==> config.mk <==
export PLATFORM = asap7
export DESIGN_NAME = seq_detector_non_overlap_flat
export DESIGN_NICKNAME = d
export VERILOG_FILES = /design/src/rtl/seq_detector_non_overlap_if.sv /design/src/rtl/seq_detector_non_overlap.sv /design/src/flat_wrapper.sv
export SDC_FILE = /design/constraint.sdc
export NUM_CORES = 1
export LEC_CHECK = 0
export BUFFER_PORTS_ARGS = -buffer_cell BUFx2_ASAP7_75t_R
export CAP_MARGIN = 20
export CORE_AREA = 1 1 5.1 5.3
export CORNER = TC
export DETAILED_ROUTE_END_ITERATION = 8
export DIE_AREA = 0 0 6.1 6.3
export PLACE_DENSITY = 0.3
export SETUP_SLACK_MARGIN = 2.0
export SLEW_MARGIN = 20
export SYNTH_ARGS = -nofsm -noshare
export SYNTH_HDL_FRONTEND = slang
export SYNTH_SLANG_ARGS = --single-unit
==> constraint.sdc <==
# times in ps, capacitances in fF
create_clock -name clk -period 140 [get_ports clk]
set_clock_uncertainty 5 [all_clocks]
set_input_delay 14 -clock clk [delete_from_list [all_inputs] [get_ports clk]]
set_output_delay 14 -clock clk [all_outputs]
set_load 1 [all_outputs]
==> src/rtl/seq_detector_non_overlap_if.sv <==
// Serial-line bundle for the "101" detector: input bit plus the detector's observable outputs.
// master drives the serial bit; slave is the detector.
interface seq_detector_non_overlap_if;
  logic       seq_in;
  logic       detected;
  logic [1:0] state_out;

  modport master (
    output seq_in,
    input  detected,
    input  state_out
  );

  modport slave (
    input  seq_in,
    output detected,
    output state_out
  );
endinterface

==> src/rtl/seq_detector_non_overlap.sv <==
// Non-overlapping Moore detector for the serial pattern "101".
// detected is registered alongside the state so it never sees seq_in combinationally.
module seq_detector_non_overlap (
  input  logic                        clk,
  input  logic                        reset_n,  // active-high despite the name
  seq_detector_non_overlap_if.slave   bus
);

  typedef enum logic [1:0] {
    StIdle = 2'b00,
    StS1   = 2'b01,
    StS10  = 2'b10,
    StS101 = 2'b11
  } state_e;

  state_e state_d, state_q;
  logic   detected_d, detected_q;

  always_comb begin
    state_d = StIdle;
    case (state_q)
      StIdle: state_d = bus.seq_in ? StS1   : StIdle;
      StS1:   state_d = bus.seq_in ? StS1   : StS10;
      StS10:  state_d = bus.seq_in ? StS101 : StIdle;
      // A 0 after a match restarts from scratch: the trailing 1 is not reused.
      StS101: state_d = bus.seq_in ? StS1   : StIdle;
      default: state_d = StIdle;
    endcase
    detected_d = (state_d == StS101);
  end

  always_ff @(posedge clk or posedge reset_n) begin
    if (reset_n) begin
      state_q    <= StIdle;
      detected_q <= 1'b0;
    end else begin
      state_q    <= state_d;
      detected_q <= detected_d;
    end
  end

  assign bus.detected  = detected_q;
  assign bus.state_out = state_q;

endmodule

==> src/flat_wrapper.sv <==
// flat-port wrapper written by rule: the top's interface ports become plain ports
module seq_detector_non_overlap_flat 
  (clk, reset_n, bus_seq_in, bus_detected, bus_state_out);
  seq_detector_non_overlap_if bus_i ();
  input  logic clk;
  input  logic reset_n;
  input wire logic [$bits(bus_i.seq_in)-1:0] bus_seq_in;
  output wire logic [$bits(bus_i.detected)-1:0] bus_detected;
  output wire logic [$bits(bus_i.state_out)-1:0] bus_state_out;
  assign bus_i.seq_in = bus_seq_in;
  assign bus_detected = bus_i.detected;
  assign bus_state_out = bus_i.state_out;
  seq_detector_non_overlap u_core (.clk(clk), .reset_n(reset_n), .bus(bus_i));
endmodule
==> results by group, run 1 <==
Yosys
  – Seq/Total Area, Yosys: 63.4%
  – Netlist Area Pre-Place: approximately 1.8 sq um
  – Yosys reg bits: 3
  – Synth warn: 1
  – Post-synth cell types: 7
  – Avg Inst Size Synth: 0.163 sq um
  – Mapped Cells: 11

Pwr
  – Worst IR drop on VDD: just under 3 mV
  – Leak pwr: 2.44 nW
  – PwrDens: between 15000 and 20000 nW/um^2

STA
  – Final Cycle Share: 111%
  – Hold Vio Cnt, Final: 0
  – FMAX: ~6500 MHz
  – Tmin final: 155 ps
  – Slew Viols, Final: 0
  – Headroom to the max-slew limit: about 86%
  – Unrepaired setup endpoints after global routing: true
  – Tightest Pin Transition: 43.5 ps
  – Final Setup Violations: 3
  – Fin worst setup slack: -14.9 ps

Clocking
  – TritonCTS Buffers: 3
  – Clock tree sinks: 3
  – Clock buffer depth: 2
  – Clk Latency, worst-skew pair: around 34 ps
  – Clock slew seen by the registers of the worst setup and hold paths: between 10 and 15 ps
  – # H-tree levels: 1
  – CTS tree: done
  – Root buf cell: BUFx2

Drt
  – First-iteration detailed-routing DRC count: 0
  – Vias: 150
  – WL/cell: approximately 0.67 um
  – DRC viols: 0
  – Detailed Route WL: 38 um
  – DR pass1 iterations: 1
  – DRT antenna net count: 0
  – M3 wire length: 18 um
  – Vias per inst: 2.63
  – Routed length on M4: 2 um
  – M2 wire length: 10 um

Setup path
  – FF-to-FF Start: u_core.bus.state_out[1]
  – Worst Path Max Fanout: 2
  – Reg2reg setup slack: -10 ps
  – CP required: approximately 120 ps
  – Critical Path AT: 136 ps
  – Critical Path Start: u_core.bus.state_out[1]
  – Critical path type: register to output pin
  – R2R depth: 3
  – Critical path endpoint category: output pin
  – Max incr delay on CP: around 70 ps
  – Critical Path, Cell by Cell: INVx4 -> BUFx6f
  – R2R Path End: u_core.bus.state_out[1]
  – Critical path's slowest cell: DFFASRHQNx1
  – Critical Path Source Type: register

GRT
  – Largest net degree at the start of global routing: 4
  – Grt total ovfl: 0
  – Vias in the first global route: 150
  – Tot GR Track Use: roughly 1.5%
  – First-pass GRT wire length: 60 um

Final layout
  – Final Non-Filler Cells: 57
  – Antenna diode count: 0
  – P&R area growth vs syn: 117%
  – Util after Layout: 23.7%
  – Layout net count: 31
  – FILL cells: 84
  – Share of cells above drive strength 1: between 60% and 70%

Floorplanning
  – Die area: around 38 sq um
  – Initial Util: 10.9%
  – Io pins: 6
  – Die outline height: 6.30 um
  – Die Wd: slightly above 6 um
  – Row cnt: 15
  – Core footprint: 16.4 sq um

Placement
  – Hpwl dp: between 20 and 25 um
  – Gpl congestion: 0.457
  – IO Port Bufs: 5
  – Post-Place Cells: 48

Status
  – Failing checks: negative setup slack
  – Status: finished, violations left

Run
  – Max cap viols: 0

Min path
  – Hold WC Path Type: primary input to async pin
## sequential cells by signal, summed over array words and instances (netlist names)
name,count
u_core.bus.detected,1
u_core.bus.state_out,2
## through the flow
stage	TNS, ps	cell area, sq um	total power, mW	hold WS, ps	setup WS (ps)
detailed placement	-7.00	3.12	0.0282	12.6	-7.00
floorplan	-5.17	1.88	0.0249	-5.46	-5.17
global route	-40.2	3.89	0.0769	9.89	-17.9
CTS	-28.2	3.88	0.0735	9.47	-15.0
global placement	-7.94	3.12	0.0283	12.6	-7.94
finish	-30.0	3.89	0.0743	8.30	-14.9
## critical path: cells and delay by family, from the launching register on
kind / cells / cell delay, ps
flops: 1 / 70
buf+inv: 2 / 31
## cell families after synthesis
family / synth area share (%)
other: 2.44
AND/OR/NAND/NOR: 16.3
buffers and inverters: 12.2
AO/OA/AOI/OAI: 5.69
flip-flops: 63.4
## power breakdown
part | internal, mW | switching, mW
Sequential | 0.0194 | 0.00125
Combinational | 0.00675 | 0.00455
Clock | 0.0284 | 0.0140
Total | 0.0545 | 0.0198
## final cells by class
type	instances	area, sq um	area share [%]
tie cells	3	0.131	3.37
flip-flops and latches	3	1.14	29.2
multi-input cells	3	0.394	10.1
inverters	4	0.219	5.62
clock buffers	4	0.292	7.49
repair buffers	10	0.846	21.7
well taps	30	0.875	22.5
## cell usage after synthesis
| cell type | number | area, sq um |
|---|---|---|
| AND3x4 | 1 | 0.204 |
| AO21x2 | 1 | 0.102 |
| DFFASRHQNx1 | 3 | 1.14 |
| INVx1 | 3 | 0.131 |
| INVx4 | 1 | 0.0875 |
| NOR2x1 | 1 | 0.0875 |
| TIEHIx1 | 1 | 0.0437 |
## cell usage in the layout (no fill, tap or decap), drive strengths merged
cell / count
BUF: 14
INV: 4
TIEHI: 3
AO21: 1
AND3: 1
DFFASRHQN: 3
NOR2: 1
## worst max-delay path by stage
stage                              end  depth (start not counted)
2_1_floorplan  u_core.bus.state_out[1]                          3
3_3_place_gp   u_core.bus.state_out[1]                          3
3_5_place_dp   u_core.bus.state_out[1]                          3
4_1_cts               bus_state_out[1]                          2
5_1_grt               bus_state_out[1]                          2
6_report              bus_state_out[1]                          2
## per-layer routing
| layer | GRT usage, % | part of all wire (%) | up-vias |
|---|---|---|---|
| M6 | 0 | 0 | 0 |
| M7 | 0 | 0 | - |
| M4 | 0.573 | 5.3 | 6 |
| M1 | - | - | 58 |
| M5 | 2.72 | 16 | 0 |
| M3 | 2.44 | 47 | 11 |
| M2 | 2.06 | 26 | 75 |
## timing repair
item,in CTS,in global routing
resized for setup,3,1
hold buffers,4,0
setup buffers,1,0
endpoints found under the setup margin,3,4
endpoints found under the hold margin,4,0
(Power assumes the default switching activity.)
==> run 2, diff against run 1 <==
GPL_TIMING_DRIVEN = 0   (was default)
clock period = 139 ps   (was 140 ps; I/O delays follow)
==> results by group, run 2 (synthesis results as in run 1) <==
Clocking
  – # H-tree levels: 1 (unchanged)
  – TritonCTS Buffers: 3 (unchanged)
  – Clock tree sinks: 3 (unchanged)
  – Root buf cell: BUFx2
  – Clk Latency, worst-skew pair: 34 ps (about the same)
  – Clock buffer depth: 2 (unchanged)
  – CTS tree: done
  – Clock slew seen by the registers of the worst setup and hold paths: 11 ps (about the same)

Pwr
  – Clock power frac: 57.1% (about the same)
  – Internal: 54.9 uW (+0.72%)
  – PwrDens: 19200 nW/um^2 (+0.72%)
  – Leak pwr: 2.44 nW (unchanged)
  – Sw power: 19.9 uW (+0.72%)
  – Worst IR drop on VDD: 2.91 mV (+0.72%)
  – Share of power burned in registers: 27.7% (about the same)
  – Gate power share: 15.2% (about the same)
  – Sw Ratio: 26.6% (about the same)

GRT
  – Vias in the first global route: 156 (+4.0%)
  – First-pass GRT wire length: 62 um (+3.3%)
  – Tot GR Track Use: 1.58% (+0.038 points)
  – Largest net degree at the start of global routing: 4 (unchanged)
  – Grt total ovfl: 0 (unchanged)

Drt
  – DR pass1 iterations: 1 (unchanged)
  – Vias per inst: 2.63 (unchanged)
  – WL/cell: 0.667 um (unchanged)
  – DRC viols: 0 (unchanged)
  – First-iteration detailed-routing DRC count: 0 (unchanged)
  – DRT antenna net count: 0 (unchanged)
  – Detailed Route WL: 38 um (unchanged)
  – Vias: 150 (unchanged)

Final layout
  – FILL cells: 84 (unchanged)
  – Commonest non-fill, non-tap cells in the layout: BUFx2, INVx1, BUFx3, DFFASRHQNx1, TIEHIx1
  – Antenna diode count: 0 (unchanged)
  – P&R area growth vs syn: 117% (unchanged)
  – Util after Layout: 23.7% (unchanged)
  – Layout net count: 31 (unchanged)
  – Design area: 3.89 sq um (unchanged)
  – Commonest non-fill, non-tap cell in the layout: BUFx2
  – Share of cells above drive strength 1: 63.0% (unchanged)
  – Largest register FFs: 2 (unchanged)

Setup path
  – Critical path endpoint category: output pin
  – R2R Path End: u_core.bus.state_out[1]
  – CP required: 120 ps (about the same)
  – Worst Path Max Fanout: 2 (unchanged)
  – Critical path type: register to output pin
  – Critical Path Source Type: register
  – FF-to-FF Start: u_core.bus.state_out[1]
  – R2R depth: 3 (unchanged)
  – Reg2reg setup slack: -11 ps (about the same)
  – Critical Path AT: 136 ps (about the same)

Run
  – Max cap viols: 0 (unchanged)

Min path
  – Hold WC Path Type: primary input to async pin

STA
  – Final Setup Violations: 3 (unchanged)
  – Headroom to the max-slew limit: 86.4% (unchanged)
  – Final Cycle Share: 111%
  – Tightest Pin Transition: 43.5 ps (unchanged)
  – FMAX: 6460 MHz
  – Tmin final: 155 ps
  – Slew Viols, Final: 0 (unchanged)
  – Hold Vio Cnt, Final: 0 (unchanged)
  – Unrepaired setup endpoints after global routing: true
  – Fin worst setup slack: -15.8 ps (-0.900 ps)

Placement
  – Placed inst area: 3.12 sq um (unchanged)
  – IO Port Bufs: 5 (unchanged)
  – Hpwl dp: 24 um (unchanged)
  – Gpl congestion: 0.457 (unchanged)

Status
  – Failing checks: negative setup slack
  – Status: finished, violations left

Floorplanning
  – Io pins: 6 (unchanged)
  – Initial Util: 10.9% (unchanged)
  – Row cnt: 15 (unchanged)
  – Die area: 38.4 sq um (unchanged)
  – Core footprint: 16.4 sq um (unchanged)
  – Die Wd: 6.10 um (unchanged)
  – Die outline height: 6.30 um (unchanged)
[run 2: cell counts in the layout (fill, tap and decap cells not counted)]
Identical to the previous run, type by type.
[run 2: layer usage]
metal / global-route usage [%] / wire [um] / up-vias
M1: - / - / 58
M2: 2.06 / 9 / 75
M3: 2.60 / 18 / 11
M4: 0.573 / 3 / 6
M5: 2.72 / 6 / 0
M6: 0 / 0 / 0
M7: 0 / 0 / -
[run 2: cell type report]
cell class                 count  area (sq um)  area share (%)
sequential                     3          1.14            29.2
clock buffer                   4         0.292            7.49
multi-input combinational      3         0.394            10.1
tap                           30         0.875            22.5
timing repair buffer          10         0.846            21.7
inverter                       4         0.219            5.62
tie                            3         0.131            3.37
[run 2: critical path, stage by stage, from the launching register on]
cell         delay, ps
DFFASRHQNx1         70
INVx4               14
BUFx6f              17
[run 2: worst max path at each step]
stage / start / endpoint
3_5_place_dp: u_core.bus.state_out[1] / u_core.bus.state_out[1]
4_1_cts: u_core.bus.state_out[1] / bus_state_out[1]
2_1_floorplan: u_core.bus.state_out[1] / u_core.bus.state_out[1]
5_1_grt: u_core.bus.state_out[1] / bus_state_out[1]
6_report: u_core.bus.state_out[1] / bus_state_out[1]
3_3_place_gp: u_core.bus.state_out[1] / u_core.bus.state_out[1]
[run 2: what timing repair did]
action	in CTS	in global routing
hold buffers	4	0
hold endpoints to repair	4	0
resized for setup	4	0
endpoints found under the setup margin	4	4
setup buffers	1	0
[run 2: per-stage QoR]
| step | total power [mW] | worst slack, ps | TNS (ps) | hold WS, ps | instances |
|---|---|---|---|---|---|
| after detailed placement | 0.0284 | -8.00 | -8.00 | 12.5 | 48 |
| final | 0.0749 | -15.8 | -32.8 | 8.20 | 57 |
| after global placement | 0.0285 | -8.94 | -8.94 | 12.5 | 48 |
| after CTS | 0.0741 | -15.9 | -31.0 | 9.37 | 57 |
| after global routing | 0.0775 | -18.8 | -43.9 | 9.79 | 57 |
| after floorplan | 0.0251 | -6.17 | -6.17 | -5.56 | 13 |
[run 2: power by group through the flow]
stage | clock, mW | combinational (mW) | sequential, mW
finish | 0.0427 | 0.0114 | 0.0207
detailed placement | 0 | 0.00710 | 0.0213
global placement | 0 | 0.00715 | 0.0213
CTS | 0.0420 | 0.0113 | 0.0208
floorplan | 0 | 0.00396 | 0.0211
global route | 0.0447 | 0.0120 | 0.0208
==> run 3, diff against run 2 <==
==> constraint.sdc (replaced) <==
# times in ps, capacitances in fF
create_clock -name clk -period 139 [get_ports clk]
set_clock_uncertainty 5 [all_clocks]
set_input_delay 27.8 -clock clk [delete_from_list [all_inputs] [get_ports clk]]
set_output_delay 27.8 -clock clk [all_outputs]
set_load 1 [all_outputs]
==> results by group, run 3 (synthesis results as in run 1) <==
Final layout
  – FILL cells: 81 (-3.6%)
  – Sequential cell area: 1.14 sq um (unchanged)
  – Largest register FFs: 2 (unchanged)
  – Layout net count: 30 (-3.2%)
  – P&R area growth vs syn: 114%
  – Antenna diode count: 0 (unchanged)
  – Multi-input logic area: 0.394 sq um (unchanged)
  – Final Non-Filler Cells: 56 (-1.8%)
  – Commonest non-fill, non-tap cell in the layout: BUFx2
  – Design area: 3.83 sq um (-1.5%)
  – Commonest non-fill, non-tap cells in the layout: BUFx2, BUFx3, INVx1, DFFASRHQNx1, TIEHIx1
  – Share of cells above drive strength 1: 61.5% (-1.4 points)

Floorplanning
  – Io pins: 6 (unchanged)
  – Die area: 38.4 sq um (unchanged)
  – Initial Util: 10.9% (unchanged)
  – Row cnt: 15 (unchanged)
  – Die Wd: 6.10 um (unchanged)
  – Core footprint: 16.4 sq um (unchanged)
  – Die outline height: 6.30 um (unchanged)

Run
  – Max cap viols: 0 (unchanged)

Drt
  – First-iteration detailed-routing DRC count: 3 (+3)
  – WL/cell: 0.643 um (-3.6%)
  – Detailed Route WL: 36 um (-5.3%)
  – Vias per inst: 2.48 (-5.7%)
  – Vias: 139 (-7.3%)
  – DR pass1 iterations: 2 (+1)
  – DRC viols: 0 (unchanged)
  – DRT antenna net count: 0 (unchanged)

Setup path
  – Critical path type: register to output pin
  – Worst Path Max Fanout: 2 (unchanged)
  – Critical path endpoint category: output pin
  – Critical Path Source Type: register
  – Critical Path AT: 135 ps (about the same)
  – CP required: 106 ps (-14 ps)
  – Reg2reg setup slack: -27 ps (-15 ps)

Clocking
  – CTS tree: done
  – Clock tree sinks: 3 (unchanged)
  – Clk Latency, worst-skew pair: 34 ps (about the same)
  – TritonCTS Buffers: 3 (unchanged)
  – # H-tree levels: 1 (unchanged)
  – Clock slew seen by the registers of the worst setup and hold paths: 10 ps (about the same)
  – Root buf cell: BUFx2
  – Clock buffer depth: 2 (unchanged)

STA
  – Slew Viols, Final: 0 (unchanged)
  – Headroom to the max-slew limit: 86.5% (+0.10 points)
  – Final Cycle Share: 121% (+9.2 points)
  – FMAX: 5970 MHz (-7.6%)
  – Final Setup Violations: 5 (+2)
  – Unrepaired setup endpoints after global routing: true
  – Fin worst setup slack: -28.6 ps (-12.8 ps)
  – Tmin final: 168 ps (+12.8 ps)
  – Hold Vio Cnt, Final: 0 (unchanged)
  – Tightest Pin Transition: 43.1 ps (-0.332 ps)

GRT
  – Tot GR Track Use: 1.50% (-0.077 points)
  – Largest net degree at the start of global routing: 4 (unchanged)
  – Vias in the first global route: 154 (-1.3%)
  – First-pass GRT wire length: 59 um (-4.8%)
  – Grt total ovfl: 0 (unchanged)

Placement
  – Hpwl dp: 24 um (unchanged)
  – Post-Place Cells: 48 (unchanged)
  – Placed inst area: 3.12 sq um (unchanged)
  – Gpl congestion: 0.457 (unchanged)
  – IO Port Bufs: 5 (unchanged)

Pwr
  – Leak pwr: 2.43 nW (-0.35%)
  – PwrDens: 19500 nW/um^2 (+1.2%)
  – Worst IR drop on VDD: 2.90 mV (-0.59%)

Min path
  – Hold WC Path Type: primary input to async pin

Status
  – Failing checks: negative setup slack
  – Status: finished, violations left
[run 3: cell count changes in the layout (fill, tap and decap cells not counted)]
cell,change
BUFx3,+1
BUFx2,-2
[run 3: repair_timing]
| item | CTS | global route |
|---|---|---|
| hold buffers | 2 | 0 |
| gates resized for setup | 4 | 0 |
| endpoints found under the hold margin | 4 | 0 |
| setup buffers | 2 | 0 |
| endpoints found under the setup margin | 4 | 5 |
[run 3: layer usage]
| metal | GRT usage (%) | share of wire [%] | wire length (um) |
|---|---|---|---|
| M7 | 0 | 0 | 0 |
| M6 | 0 | 0 | 0 |
| M5 | 2.61 | 14 | 5 |
| M4 | 0.573 | 8.3 | 3 |
| M3 | 2.44 | 44 | 16 |
| M2 | 1.95 | 28 | 10 |
[run 3: worst max-delay path, cell delays in order, from the launching register on]
cell and delay (ps):
DFFASRHQNx1 70, INVx4 13, BUFx6f 17
[run 3: path summary, 6_finish.rpt]
check / to / cells past startpoint / startpoint
worst max-delay path: bus_state_out[1] / 2 / u_core.bus.state_out[1]
worst min-delay path: u_core.bus.state_out[0] / 3 / reset_n
worst max register to register: u_core.bus.state_out[1] / 4 / u_core.bus.state_out[1]
worst min register to register: u_core.bus.state_out[1] / 1 / u_core.bus.state_out[1]
max in group asynchronous: u_core.bus.detected / 3 / reset_n
min in group clk: u_core.bus.state_out[0] / 2 / bus_seq_in
[run 3: through the flow]
| stage | hold WS [ps] | worst slack (ps) | total power, mW | setup TNS [ps] | utilization, % |
|---|---|---|---|---|---|
| final | 5.68 | -28.6 | 0.0746 | -95.7 | 23.4 |
| after global routing | 6.33 | -32.0 | 0.0775 | -114 | 23.4 |
| after CTS | 6.50 | -28.9 | 0.0742 | -95.2 | 23.4 |
| after detailed placement | 26.4 | -8.00 | 0.0284 | -8.00 | 19.0 |
| after global placement | 26.4 | -8.94 | 0.0285 | -8.94 | 19.0 |
| after floorplan | 8.34 | -6.17 | 0.0251 | -6.17 | - |
[run 3: where the power goes]
part           total (mW)  leakage, nW  switching (mW)  internal, mW
clock              0.0425        0.273          0.0139        0.0286
combinational      0.0114         1.67         0.00448       0.00691
sequential         0.0207        0.486         0.00124        0.0195
[run 3: layout make-up]
type	instances	share of cell area, %
multi-input combinational	3	10.3
timing repair buffer	9	20.5
clock buffer	4	7.60
inverter	4	5.70
tap	30	22.8
tie	3	3.42
sequential	3	29.7
